## src/rtl/stopwatch_control_fsm.sv

```systemverilog
// Stopwatch control: two raw push-buttons are synchronised, debounced and
// turned into single-cycle press events. Those events drive the run/stop/lap
// sequencer, which controls the counter chain and the SPI display driver.
`timescale 1ns/1ps

// Button front end: 2-FF synchroniser, debounce filter, press-edge detector.
// A button held through reset is ignored until it has been seen released.
module stopwatch_btn_debounce #(
   parameter int DEBOUNCE_CYCLES = 1000000,
   parameter int CNT_W           = 20
) (
   input  logic clk,
   input  logic res,
   input  logic i_btn,
   output logic o_press
);

   localparam logic [CNT_W-1:0] LAST_CNT = CNT_W'(DEBOUNCE_CYCLES - 1);

   logic             r_sync1;
   logic             r_sync2;
   logic             r_stable;
   logic             r_stable_d;
   logic [CNT_W-1:0] r_cnt;
   logic [1:0]       r_settle;
   logic             r_armed;
   logic             r_press;

   // Two-stage synchroniser for the asynchronous button input.
   always_ff @(posedge clk or negedge res) begin
      if (!res) begin
         r_sync1 <= 1'b0;
         r_sync2 <= 1'b0;
      end else begin
         r_sync1 <= i_btn;
         r_sync2 <= r_sync1;
      end
   end

   // Accept a new level only after it has differed from the stable value
   // for DEBOUNCE_CYCLES consecutive cycles; any bounce restarts the count.
   always_ff @(posedge clk or negedge res) begin
      if (!res) begin
         r_stable <= 1'b0;
         r_cnt    <= '0;
      end else if (r_sync2 == r_stable) begin
         r_cnt <= '0;
      end else if (r_cnt == LAST_CNT) begin
         r_stable <= r_sync2;
         r_cnt    <= '0;
      end else begin
         r_cnt <= r_cnt + 1'b1;
      end
   end

   // Arm the press detector once the synchroniser output is valid after
   // reset and shows the button released. This keeps a button held across
   // reset from firing when the stable level catches up with it.
   always_ff @(posedge clk or negedge res) begin
      if (!res) begin
         r_settle <= 2'd0;
         r_armed  <= 1'b0;
      end else if (r_settle != 2'd2) begin
         r_settle <= r_settle + 2'd1;
      end else if (!r_sync2) begin
         r_armed <= 1'b1;
      end
   end

   // One-cycle registered pulse on a stable 0->1 transition; releases are ignored.
   always_ff @(posedge clk or negedge res) begin
      if (!res) begin
         r_stable_d <= 1'b0;
         r_press    <= 1'b0;
      end else begin
         r_stable_d <= r_stable;
         r_press    <= r_stable & ~r_stable_d & r_armed;
      end
   end

   assign o_press = r_press;

endmodule

// Run/stop/lap sequencer.
//   state    | code | cnt/disp | meaning
//   IDLE     | 000  |  0/1     | cleared, waiting for start
//   RUN      | 001  |  1/1     | counting, display live
//   LAP      | 010  |  1/0     | counting, display frozen on lap time
//   LAP_STOP | 011  |  0/0     | stopped while a lap time is displayed
//   STOP     | 100  |  0/1     | stopped, display shows stopped value
module stopwatch_control_fsm #(
   parameter int DEBOUNCE_CYCLES = 1000000,
   parameter int CNT_W           = 20
) (
   input  logic       clk,
   input  logic       res,
   input  logic       start_stop,
   input  logic       lap_time,
   output logic       counter_enable,
   output logic       display_enable,
   output logic       counter_clear,
   output logic [2:0] state
);

   typedef enum logic [2:0] {
      ST_IDLE     = 3'b000,
      ST_RUN      = 3'b001,
      ST_LAP      = 3'b010,
      ST_LAP_STOP = 3'b011,
      ST_STOP     = 3'b100
   } state_t;

   logic   w_start_press;
   logic   w_lap_press;
   state_t r_state;
   logic   r_cnt_en;
   logic   r_disp_en;
   logic   r_clear;

   stopwatch_btn_debounce #(
      .DEBOUNCE_CYCLES (DEBOUNCE_CYCLES),
      .CNT_W           (CNT_W)
   ) u_db_start (
      .clk     (clk),
      .res     (res),
      .i_btn   (start_stop),
      .o_press (w_start_press)
   );

   stopwatch_btn_debounce #(
      .DEBOUNCE_CYCLES (DEBOUNCE_CYCLES),
      .CNT_W           (CNT_W)
   ) u_db_lap (
      .clk     (clk),
      .res     (res),
      .i_btn   (lap_time),
      .o_press (w_lap_press)
   );

   // Sequencer with registered outputs; start wins over a simultaneous lap
   // press, and the dropped lap press is not remembered.
   always_ff @(posedge clk or negedge res) begin
      if (!res) begin
         r_state   <= ST_IDLE;
         r_cnt_en  <= 1'b0;
         r_disp_en <= 1'b1;
         r_clear   <= 1'b0;
      end else begin
         r_clear <= 1'b0;
         case (r_state)
            ST_IDLE: begin
               if (w_start_press) begin
                  r_state   <= ST_RUN;
                  r_cnt_en  <= 1'b1;
                  r_disp_en <= 1'b1;
               end
            end
            ST_RUN: begin
               if (w_start_press) begin
                  r_state   <= ST_STOP;
                  r_cnt_en  <= 1'b0;
                  r_disp_en <= 1'b1;
               end else if (w_lap_press) begin
                  r_state   <= ST_LAP;
                  r_cnt_en  <= 1'b1;
                  r_disp_en <= 1'b0;
               end
            end
            ST_LAP: begin
               if (w_start_press) begin
                  r_state   <= ST_LAP_STOP;
                  r_cnt_en  <= 1'b0;
                  r_disp_en <= 1'b0;
               end else if (w_lap_press) begin
                  r_state   <= ST_RUN;
                  r_cnt_en  <= 1'b1;
                  r_disp_en <= 1'b1;
               end
            end
            ST_LAP_STOP: begin
               if (w_start_press) begin
                  r_state   <= ST_LAP;
                  r_cnt_en  <= 1'b1;
                  r_disp_en <= 1'b0;
               end else if (w_lap_press) begin
                  r_state   <= ST_STOP;
                  r_cnt_en  <= 1'b0;
                  r_disp_en <= 1'b1;
               end
            end
            ST_STOP: begin
               if (w_start_press) begin
                  r_state   <= ST_RUN;
                  r_cnt_en  <= 1'b1;
                  r_disp_en <= 1'b1;
               end else if (w_lap_press) begin
                  // Clear pulse coincides with the first IDLE cycle.
                  r_state   <= ST_IDLE;
                  r_cnt_en  <= 1'b0;
                  r_disp_en <= 1'b1;
                  r_clear   <= 1'b1;
               end
            end
            default: begin
               r_state   <= ST_IDLE;
               r_cnt_en  <= 1'b0;
               r_disp_en <= 1'b1;
            end
         endcase
      end
   end

   assign state          = r_state;
   assign counter_enable = r_cnt_en;
   assign display_enable = r_disp_en;
   assign counter_clear  = r_clear;

endmodule

```

## config.mk

```make
export PLATFORM = ihp-sg13g2
export DESIGN_NAME = stopwatch_control_fsm
export DESIGN_NICKNAME = d
export VERILOG_FILES = /design/src/rtl/stopwatch_control_fsm.sv
export SDC_FILE = /design/constraint.sdc
export NUM_CORES = 1
export LEC_CHECK = 0
export BUFFER_PORTS_ARGS = -buffer_cell sg13g2_buf_2
export CAP_MARGIN = 20
export CORE_UTILIZATION = 50
export CTS_BUF_LIST = sg13g2_buf_8
export DETAILED_ROUTE_END_ITERATION = 12
export GPL_ROUTABILITY_DRIVEN = 0
export PLACE_DENSITY = 0.72
export RECOVER_POWER = 25
export SLEW_MARGIN = 20
export SYNTH_ARGS = -nofsm -noshare
export SYNTH_HDL_FRONTEND = slang
export SYNTH_SLANG_ARGS = --single-unit
export TNS_END_PERCENT = 1
```

## constraint.sdc

```tcl
create_clock -name clk -period 2.8 [get_ports clk]
set_clock_uncertainty 0.15 [all_clocks]
set_input_delay 0.56 -clock clk [delete_from_list [all_inputs] [get_ports clk]]
set_output_delay 0.56 -clock clk [all_outputs]
set_load 0.02 [all_outputs]
```

==> flow_metrics.py, run 1 <==
metrics = {
    "yosys": {
        "syn_nets": 296,
        "ys_seq_area_share_pct": 57.0,
        "synth_area_sq_mm": 0.00533,
        "ys_warn_count": 1,
        "syn_area_per_cell_sq_um": 18.3,
        "synth_cell_type_count": 28,
        "synth.area.top_cells": "dfrbpq_1 (57%), nor2_1 (4.9%), xor2_1 (4.4%), o21ai_1 (3.6%), xnor2_1 (3.5%)",
        "ys_ff_latch": 62,
        "synth_top_area_share_pct": 57.0,
        "yosys.area.top_type": "dfrbpq_1",
        "netlist_instances": 292,
    },
    "die": {
        "die_area_sq_mm": 0.0191,
        "die_x_um": 138,
        "core_sq_mm": 0.0101,
        "row_count": 26,
        "start_util_pct": 52.8,
        "tapCellCount": 0,
        "dieHeight_um": 138,
        "io_pins": 10,
    },
    "grt": {
        "grt.total_usage_pct": 5.71,
        "overflow": 0,
        "grt_max_degree": 17,
        "grt_pass1_wl_um": 12400,
        "grt_pass1_vias": 2160,
        "antenna_found_initial": 0,
    },
    "setup_path": {
        "crit_path_end_kind": "flop",
        "startpoint_type": "flop",
        "crit_fanout": 7,
        "arrival_ns": 1.33,
        "critPathKind": "reg2reg",
        "path_cells": "and4_1 > nand4_1 > o21ai_1 > a21oi_1",
        "cp.required_ns": 2.73,
        "critPathMaxStageDelay_ns": 0.38,
        "critical_path.slowest_cell": "o21ai_1",
    },
    "layout": {
        "fin_util_pct": 58.0,
        "area_growth_pct": 9.84,
        "drive_gt1_share_pct": 7.95,
        "finalNetCount": 331,
        "postLayoutCellArea_sq_mm": 0.00586,
        "n_fill_cell": 535,
        "final_cells": 327,
        "num_antenna_cells": 0,
    },
    "clocking": {
        "cts_sinks": 62,
        "clk_latency_ns": 0.22,
        "cts_buffer_depth": 2,
        "cts_tree": "done",
        "numCtsBuffers": 17,
        "htreeDepth": 4,
        "cts-root-buf": "buf_8",
        "postCtsHoldBufs": 0,
        "postCtsSetupBuffers": 0,
        "path_clk_slew_ns": 0.03,
        "post_cts_resized": 0,
    },
    "hold_path": {
        "min_path_type": "reg2reg",
    },
    "sta": {
        "fin_crit_ns": 1.40,
        "final.setup.worst_slack_ns": 1.40,
        "finalSetupTns_ns": 0,
        "drv_fanout": 1,
        "slew_violations": 0,
        "tightest_slew_ns": 0.417,
        "setup_viol": 0,
        "period_share_pct": 50.0,
        "rsz0062_at_grt": "no",
        "whs_ns": 0.0441,
        "slew_headroom_pct": 83.4,
        "fmax_mhz": 714,
        "hold_viol_final": 0,
    },
    "routing": {
        "viasPerCell": 6.40,
        "num_vias": 2092,
        "drc": 0,
        "drt_iter0_markers": 106,
        "wl_per_cell_um": 22.1,
        "finalWirelength_um": 7240,
        "dr.pass1.iters": 4,
        "postRouteAntennaNets": 0,
    },
    "placed_design": {
        "placedCellCount": 308,
        "dp_hpwl_um": 5190,
        "place_area_sq_mm": 0.00545,
        "numPortBuffers": 9,
        "preCtsSetupSlack_ns": 1.32,
    },
    "flow_run": {
        "cap_violations": 0,
    },
    "pwr": {
        "power_density_mw_per_mm2": 325,
        "p_leak_nw": 293,
        "power.total_mw": 1.90,
        "ir_worst_vdd_uv": 2690,
    },
    "run_status": {
        "outcome": "finished with violations",
        "violations": "fanout limit",
    },
}
-- path summary, 6_finish.rpt --
check	start	to	slack [ns]	depth (start not counted)
setup / recovery	u_db_start.r_cnt[0]	u_db_start.r_cnt[16]	1.40	4
hold / removal	u_db_start.r_sync1	u_db_start.r_sync2	0.04	0
setup reg to reg	u_db_start.r_cnt[0]	u_db_start.r_cnt[16]	1.40	4
hold reg to reg	u_db_start.r_sync1	u_db_start.r_sync2	0.04	0
max in group asynchronous	res	u_db_start.r_cnt[14]	1.47	3
min in group asynchronous	res	u_db_lap.r_cnt[12]	0.50	1
-- where the power goes --
| group | internal (mW) | switching [mW] | total, mW |
|---|---|---|---|
| Combinational | 0.00739 | 0.0196 | 0.0270 |
| Sequential | 1.20 | 0.00606 | 1.21 |
| Clock | 0.442 | 0.230 | 0.672 |
-- metal layers --
metal | routed length [um] | share of wire, % | global-route usage [%] | vias to the layer above
Metal1 | - | - | - | 1134
Metal2 | 3870 | 53 | 14.5 | 936
Metal3 | 3290 | 45 | 9.00 | 22
Metal4 | 83 | 1.1 | 0 | 0
Metal5 | 0 | 0 | 0 | -
-- Yosys cell counts --
cell      count
nor2_1       36
and4_1        9
nor2b_1       4
buf_2         1
nor3_1        5
nand3b_1      3
buf_8         1
a21o_1        4
nor4_1        2
buf_1         7
or3_1         9
or4_1         1
nand2_1      16
dfrbpq_1     62
a22oi_1       4
xor2_1       16
nand3_1      11
a21oi_1      14
and2_1        8
nor4_2        1
inv_1        16
or2_1         2
and3_1        5
mux2_1        2
xnor2_1      13
o21ai_1      21
nand4_1      15
nand2b_1      4
-- layout by cell type (no fill, tap or decap), drive strengths merged, types with 11 or more instances in the layout --
cell    count
dfrbpq     62
buf        42
nor2       36
o21ai      21
inv        18
nand2      16
xor2       16
nand4      15
a21oi      14
xnor2      13
nand3      11
-- critical path: cells and delay by family (launching register included) --
family          cells  cell delay (ns)
compound gates      2             0.48
flops               1             0.22
simple gates        2             0.40
-- kinds of logic (layout without fill, tap and decap cells) --
| kind of cell | after synthesis | after routing | synth area share, % |
|---|---|---|---|
| and+or+nand+nor | 131 | 131 | 23.5 |
| DFF | 62 | 62 | 57.0 |
| AOI/OAI and AO/OA | 43 | 43 | 7.72 |
| xor gates and xnor gates | 29 | 29 | 7.90 |
| buffers and inverters | 25 | 60 | 3.20 |
| muxes | 2 | 2 | 0.681 |
-- flip-flops by register name, indices dropped and copies added (netlist names) --
signal,cells
u_db_start.r_cnt,20
u_db_start.r_sync1,1
u_db_lap.r_stable_d,1
u_db_lap.r_sync2,1
state,3
u_db_lap.o_press,1
u_db_lap.r_sync1,1
display_enable,1
u_db_start.r_settle,2
u_db_lap.r_settle,2
u_db_lap.r_cnt,20
u_db_lap.r_stable,1
counter_enable,1
u_db_start.r_stable_d,1
u_db_lap.r_armed,1
counter_clear,1
u_db_start.r_stable,1
u_db_start.r_sync2,1
u_db_start.o_press,1
u_db_start.r_armed,1
-- layout make-up --
class,count,area [sq um],area share [%]
clock inverters,2,10.9,0.186
inverters,16,87.1,1.49
repair buffers,25,196,3.35
clock buffers,17,401,6.85
flip-flops and latches,62,3040,51.9
multi-input cells,205,2120,36.3
No activity file was read; power rests on OpenSTA's default activity.
==> run 2: changes to the inputs <==
- ABC_AREA: unset -> 1
- PLACE_DENSITY: 0.72 -> 0.75
- clock period: 2.8 -> 1.2 ns (I/O delays scaled with it)
==> run 2 against run 1 <==
Worst setup slack worse by 1.9 ns. Sequential share of layout area decreased by 2.2 points. Die area is 5.2% lower. Synthesized cell count is 1.7% higher. Clock power increased by 140%. Critical endpoint is now u_db_lap.r_cnt[17]. Hold slack lost 0.0029 ns. The flow finishes with violations (fanout limit, setup timing). Clock-buffer cell count stayed put. Global-route usage rose by 0.091 points. Final cell count is 24% higher. Register-to-register slack lost 1.9 ns. Combinational power rose to 3.0 times the previous value.
==> flow_metrics.py, run 2 <==
metrics = {
    "run_status": {
        "outcome": "finished with violations",
        "violations": "fanout limit, setup timing",
    },
    "die": {
        "row_count": 25,
        "die_x_um": 135,
        "die_area_sq_mm": 0.0181,
        "io_pins": 10,
        "core_sq_mm": 0.00934,
        "start_util_pct": 53.1,
        "tapCellCount": 0,
        "dieHeight_um": 135,
    },
    "routing": {
        "dr.pass1.iters": 4,
        "postRouteAntennaNets": 0,
        "finalWirelength_um": 6880,
        "num_vias": 2162,
        "drt_iter0_markers": 92,
        "viasPerCell": 5.34,
        "wl_per_cell_um": 17.0,
        "drc": 0,
    },
    "layout": {
        "num_antenna_cells": 0,
        "multi_input_area_sq_mm": 0.00168,
        "n_fill_cell": 460,
        "regArea_sq_mm": 0.00304,
        "fin_util_pct": 65.6,
        "drive_gt1_share_pct": 14.1,
        "final_cells": 405,
        "area_growth_pct": 23.5,
        "postLayoutCellArea_sq_mm": 0.00613,
        "mostFrequentLayoutCell": "buf_1",
        "finalNetCount": 409,
        "final_cell_mix": "buf_1 (76), dfrbpq_1 (59), inv_1 (48), nor2_1 (46), nor3_1 (36)",
    },
    "placed_design": {
        "placedCellCount": 381,
        "place_area_sq_mm": 0.00562,
        "numPortBuffers": 9,
        "dp_hpwl_um": 5160,
    },
    "yosys": {
        "synth_cell_type_count": 22,
        "synth_most_common_cell": "dfrbpq_1",
        "synth_ff_type": "dfrbpq_1",
        "synth.area.top_cells": "dfrbpq_1 (61%), nor2_1 (7.5%), nor3_1 (6.8%), inv_1 (5.4%), nand2_1 (4.4%)",
        "ys_ff_latch": 62,
        "synth_top_area_share_pct": 61.2,
        "synth_commonest_cells": "dfrbpq_1 (62), nor2_1 (51), inv_1 (49), nor3_1 (37), nand2_1 (30)",
        "ys_seq_area_share_pct": 61.2,
        "synth_area_sq_mm": 0.00496,
        "ys_warn_count": 1,
        "syn_area_per_cell_sq_um": 16.7,
        "yosys.area.top_type": "dfrbpq_1",
        "syn_nets": 301,
        "netlist_instances": 297,
    },
    "setup_path": {
        "arrival_ns": 1.62,
        "crit_fanout": 2,
        "r2r_end": "u_db_lap.r_cnt[17]",
        "regToRegStartpoint": "u_db_lap.r_cnt[0]",
        "r2r_slack_ns": -0.48,
        "critPathKind": "reg2reg",
        "crit_path_end_kind": "flop",
        "reg2reg_depth": 12,
        "startpoint_type": "flop",
        "cp.required_ns": 1.13,
    },
    "clocking": {
        "cts_buffer_depth": 2,
        "path_clk_slew_ns": 0.03,
        "cts_sinks": 62,
        "cts-root-buf": "buf_8",
        "cts_tree": "done",
        "numCtsBuffers": 17,
        "htreeDepth": 4,
        "clk_latency_ns": 0.22,
    },
    "pwr": {
        "seq_power_share_pct": 62.8,
        "ir_worst_vdd_uv": 8830,
        "intPower_mw": 3.86,
        "p_leak_nw": 237,
        "swShare_pct": 13.6,
        "p_switching_mw": 0.608,
        "p_clk_share_pct": 35.4,
        "power_density_mw_per_mm2": 729,
        "power_frac_comb_pct": 1.8,
    },
    "sta": {
        "slew_headroom_pct": 90.7,
        "setup_viol": 24,
        "final.setup.worst_slack_ns": -0.484,
        "whs_ns": 0.0412,
        "fin_crit_ns": 1.68,
        "rsz0062_at_grt": "yes",
        "hold_viol_final": 0,
        "tightest_slew_ns": 0.234,
        "slew_violations": 0,
        "fmax_mhz": 594,
        "drv_fanout": 1,
        "period_share_pct": 140,
    },
    "hold_path": {
        "min_path_cells": 0,
        "min_path_type": "reg2reg",
        "hold_start": "u_db_start.r_sync1",
        "hold_end": "u_db_start.r_sync2",
    },
    "grt": {
        "grt.total_usage_pct": 5.80,
        "grt_pass1_vias": 2261,
        "overflow": 0,
        "grt_pass1_wl_um": 11900,
        "grt_max_degree": 17,
        "antenna_found_initial": 0,
    },
    "flow_run": {
        "cap_violations": 0,
    },
}
## run 2: kinds of logic (layout without fill, tap and decap cells)
family | after synthesis | in the layout | share of synthesized area [%]
flip-flops | 62 | 62 | 61.2
AND/OR/NAND/NOR | 155 | 155 | 26.8
multiplexers | 1 | 1 | 0.366
buffers and inverters | 52 | 160 | 5.82
XOR/XNOR | 5 | 5 | 1.46
AO/OA/AOI/OAI | 22 | 22 | 4.28
## run 2: final cells by class
cell class	count	share of cell area, %
Sequential cell	62	49.7
Multi-Input combinational cell	183	27.4
Timing Repair Buffer	92	11.8
Clock buffer	17	6.54
Inverter	49	4.44
Clock inverter	2	0.178
## run 2: routing by layer
layer	track usage, %	wire length (um)	up-vias
Metal3	9.92	3020	18
Metal2	13.7	3780	916
Metal4	0	76	0
Metal5	0	0	-
Metal1	-	-	1228
## run 2: how the worst max path moves through the flow
stage                             start                    to  slack, ns  cells past startpoint
floorplan           u_db_start.r_cnt[0]  u_db_start.r_cnt[19]      -0.50                     10
global placement    u_db_start.r_cnt[2]  u_db_start.r_cnt[19]      -0.38                     10
detailed placement    u_db_lap.r_cnt[0]    u_db_lap.r_cnt[19]      -0.48                     10
CTS                   u_db_lap.r_cnt[0]    u_db_lap.r_cnt[19]      -0.47                     10
global route          u_db_lap.r_cnt[0]    u_db_lap.r_cnt[17]      -0.65                     12
finish                u_db_lap.r_cnt[0]    u_db_lap.r_cnt[17]      -0.48                     12
## run 2: what timing repair did
item | CTS | global route
gates resized for setup | 7 | 12
setup buffers | 0 | 3
endpoints found under the setup margin | 29 | 33
hold buffers | 2 | 0
hold endpoints to repair | 2 | 0
pin swaps | 1 | 4
## run 2: worst max-delay path, stage by stage, from the launching register on
cell and delay [ns]:
dfrbpq_2 0.19, nand2_2 0.06, nor3_2 0.08, nand4_1 0.17, nor3_2 0.11, nand3_1 0.13
nor3_2 0.10, nand3_1 0.14, buf_1 0.11, nor2_1 0.08, and2_1 0.11, nor2_1 0.04
nor3_1 0.09
## run 2: through the flow
stage	worst slack (ns)	power, mW	setup TNS, ns
after floorplan	-0.500	2.85	-5.18
after global placement	-0.384	2.90	-4.81
after detailed placement	-0.476	2.91	-6.06
after CTS	-0.471	4.50	-5.72
after global routing	-0.649	4.60	-9.36
final	-0.484	4.46	-5.54
## run 2: power by group through the flow
| stage | logic, mW | clock network (mW) | registers, mW |
|---|---|---|---|
| floorplan | 0.0216 | 0 | 2.83 |
| global placement | 0.0783 | 0 | 2.82 |
| detailed placement | 0.0806 | 0 | 2.82 |
| CTS | 0.0861 | 1.61 | 2.80 |
| global route | 0.0913 | 1.71 | 2.80 |
| finish | 0.0812 | 1.58 | 2.80 |
==> run 3: changes to the inputs <==
- CAP_MARGIN: 20 -> 25
- CELL_PAD_IN_SITES_DETAIL_PLACEMENT: unset -> 1
- CELL_PAD_IN_SITES_GLOBAL_PLACEMENT: unset -> 2
- CORE_UTILIZATION: 50 -> 38
- PLACE_DENSITY: 0.75 -> 0.82
- SLEW_MARGIN: 20 -> unset
==> run 3 against run 2 <==
The run still ends with fanout limit, setup timing unresolved. Critical path depth decreased by 1. Clock power about the same. Worst setup slack got worse by 0.033 ns. Clock-buffer cell count unchanged. Sequential share of layout area decreased by 0.99 points. Maximum frequency decreased by 1.9%. Register-to-register slack got worse by 0.03 ns. Global-route usage decreased by 0.10 points. Die area increased by 23%. Total power increased by 0.63%. Critical path type unchanged. Highest routed layer unchanged.
==> flow_metrics.py, run 3 (synthesized netlist as in run 2, its figures left out) <==
metrics = {
    "routing": {
        "drc": 0,
        "wl_per_cell_um": 19.8,
        "finalWirelength_um": 8160,
        "dr.pass1.iters": 4,
        "postRouteAntennaNets": 0,
        "drt_iter0_markers": 67,
        "viasPerCell": 5.33,
        "num_vias": 2196,
    },
    "run_status": {
        "violations": "fanout limit, setup timing",
        "outcome": "finished with violations",
    },
    "die": {
        "io_pins": 10,
        "dieHeight_um": 149,
        "die_x_um": 149,
        "row_count": 29,
        "start_util_pct": 39.8,
        "tapCellCount": 0,
        "die_area_sq_mm": 0.0223,
        "core_sq_mm": 0.0125,
    },
    "setup_path": {
        "regToRegStartpoint": "u_db_lap.r_cnt[0]",
        "arrival_ns": 1.67,
        "cp.required_ns": 1.15,
        "crit_path_start": "u_db_lap.r_cnt[0]",
        "critPathKind": "reg2reg",
        "crit_path_end_kind": "flop",
        "startpoint_type": "flop",
        "crit_fanout": 5,
    },
    "sta": {
        "tightest_slew_ns": 0.235,
        "fin_crit_ns": 1.72,
        "period_share_pct": 143,
        "final.setup.worst_slack_ns": -0.517,
        "finalSetupTns_ns": -6.13,
        "slew_violations": 0,
        "rsz0062_at_grt": "yes",
        "drv_fanout": 1,
        "fmax_mhz": 582,
        "slew_headroom_pct": 90.6,
        "setup_viol": 23,
        "hold_viol_final": 0,
    },
    "grt": {
        "antenna_found_initial": 0,
        "grt_max_degree": 17,
        "grt.total_usage_pct": 5.69,
        "grt_pass1_vias": 2424,
        "grt_pass1_wl_um": 14000,
        "overflow": 0,
    },
    "placed_design": {
        "numPortBuffers": 9,
        "preCtsSetupSlack_ns": -0.476,
        "dp_hpwl_um": 5930,
    },
    "clocking": {
        "clk_latency_ns": 0.23,
        "cts_buffer_depth": 2,
        "cts_sinks": 62,
        "path_clk_slew_ns": 0.03,
        "cts_tree": "done",
        "cts-root-buf": "buf_8",
        "htreeDepth": 4,
        "numCtsBuffers": 17,
    },
    "layout": {
        "num_antenna_cells": 0,
        "drive_gt1_share_pct": 17.0,
        "final_cell_mix": "buf_1 (77), dfrbpq_1 (56), nor2_1 (48), inv_1 (46), nor3_1 (34)",
        "mostFrequentLayoutCell": "buf_1",
        "fin_util_pct": 50.2,
        "n_fill_cell": 864,
        "finalNetCount": 416,
        "area_growth_pct": 26.3,
    },
    "pwr": {
        "p_leak_nw": 379,
        "power_density_mw_per_mm2": 717,
        "ir_worst_vdd_uv": 7280,
        "power.total_mw": 4.49,
    },
    "hold_path": {
        "hold_start": "u_db_start.r_sync1",
        "min_path_type": "reg2reg",
    },
    "flow_run": {
        "cap_violations": 0,
    },
}
==> run 3: changes by cell type in the layout (fill, tap and decap cells not counted), moves of 3 or more <==
cell      delta
buf_8        +3
buf_2        +3
dfrbpq_1     -3
dfrbpq_2     +3
==> run 3: critical path: stages (launching register included) <==
cell and delay, ns:
dfrbpq_2 0.18, nand2_2 0.06, nor3_2 0.09, nand4_1 0.18, nor3_2 0.12, nand3_1 0.14, nor3_2 0.11, nand3_1 0.17
nor3_2 0.18, buf_1 0.10, nand2_1 0.04, a21oi_1 0.07
==> run 3: final timing paths <==
path                                     endpoint  slack [ns]  cells after the start
min                            u_db_start.r_sync2        0.04                      0
min in group asynchronous    u_db_start.r_cnt[11]        0.33                      2
min reg2reg                    u_db_start.r_sync2        0.04                      0
max                            u_db_lap.r_cnt[18]       -0.52                     11
max in group asynchronous  u_db_start.r_settle[0]        0.28                      3
max reg2reg                    u_db_lap.r_cnt[18]       -0.52                     11
==> run 3: through the flow <==
step | cells | instance area, sq um | hold WS, ns
global route | 412 | 6260 | 0.0479
global placement | 386 | 5710 | 0.0364
finish | 412 | 6260 | 0.0415
detailed placement | 386 | 5710 | 0.0365
floorplan | 297 | 4960 | 0.0336
CTS | 407 | 6190 | 0.0429
==> run 3: final cells by class <==
cell class,instances,area [sq um],share of cell area (%)
Inverter,49,276,4.40
Sequential cell,62,3050,48.7
Timing Repair Buffer,99,827,13.2
Clock buffer,17,401,6.40
Multi-Input combinational cell,183,1700,27.1
Clock inverter,2,10.9,0.174
==> run 3: metal layers <==
| layer | vias to the layer above | wire length (um) | track usage, % |
|---|---|---|---|
| Metal3 | 8 | 3410 | 8.42 |
| Metal1 | 1243 | - | - |
| Metal5 | - | 0 | 0 |
| Metal4 | 0 | 30 | 0 |
| Metal2 | 945 | 4720 | 15.1 |
==> run 3: repair_timing <==
item                       4_1_cts  5_1_grt
gates cloned                     0        0
hold buffers                     2        0
pin swaps                        0        4
hold endpoints to repair         2        0
setup buffers                    0        5
resized for setup               13       15
setup endpoints to repair       28       33
==> run 3: where the power goes <==
| group | switching (mW) | internal, mW |
|---|---|---|
| sequential | 0.00750 | 2.80 |
| combinational | 0.0563 | 0.0338 |
| clock | 0.564 | 1.03 |
| total | 0.628 | 3.86 |
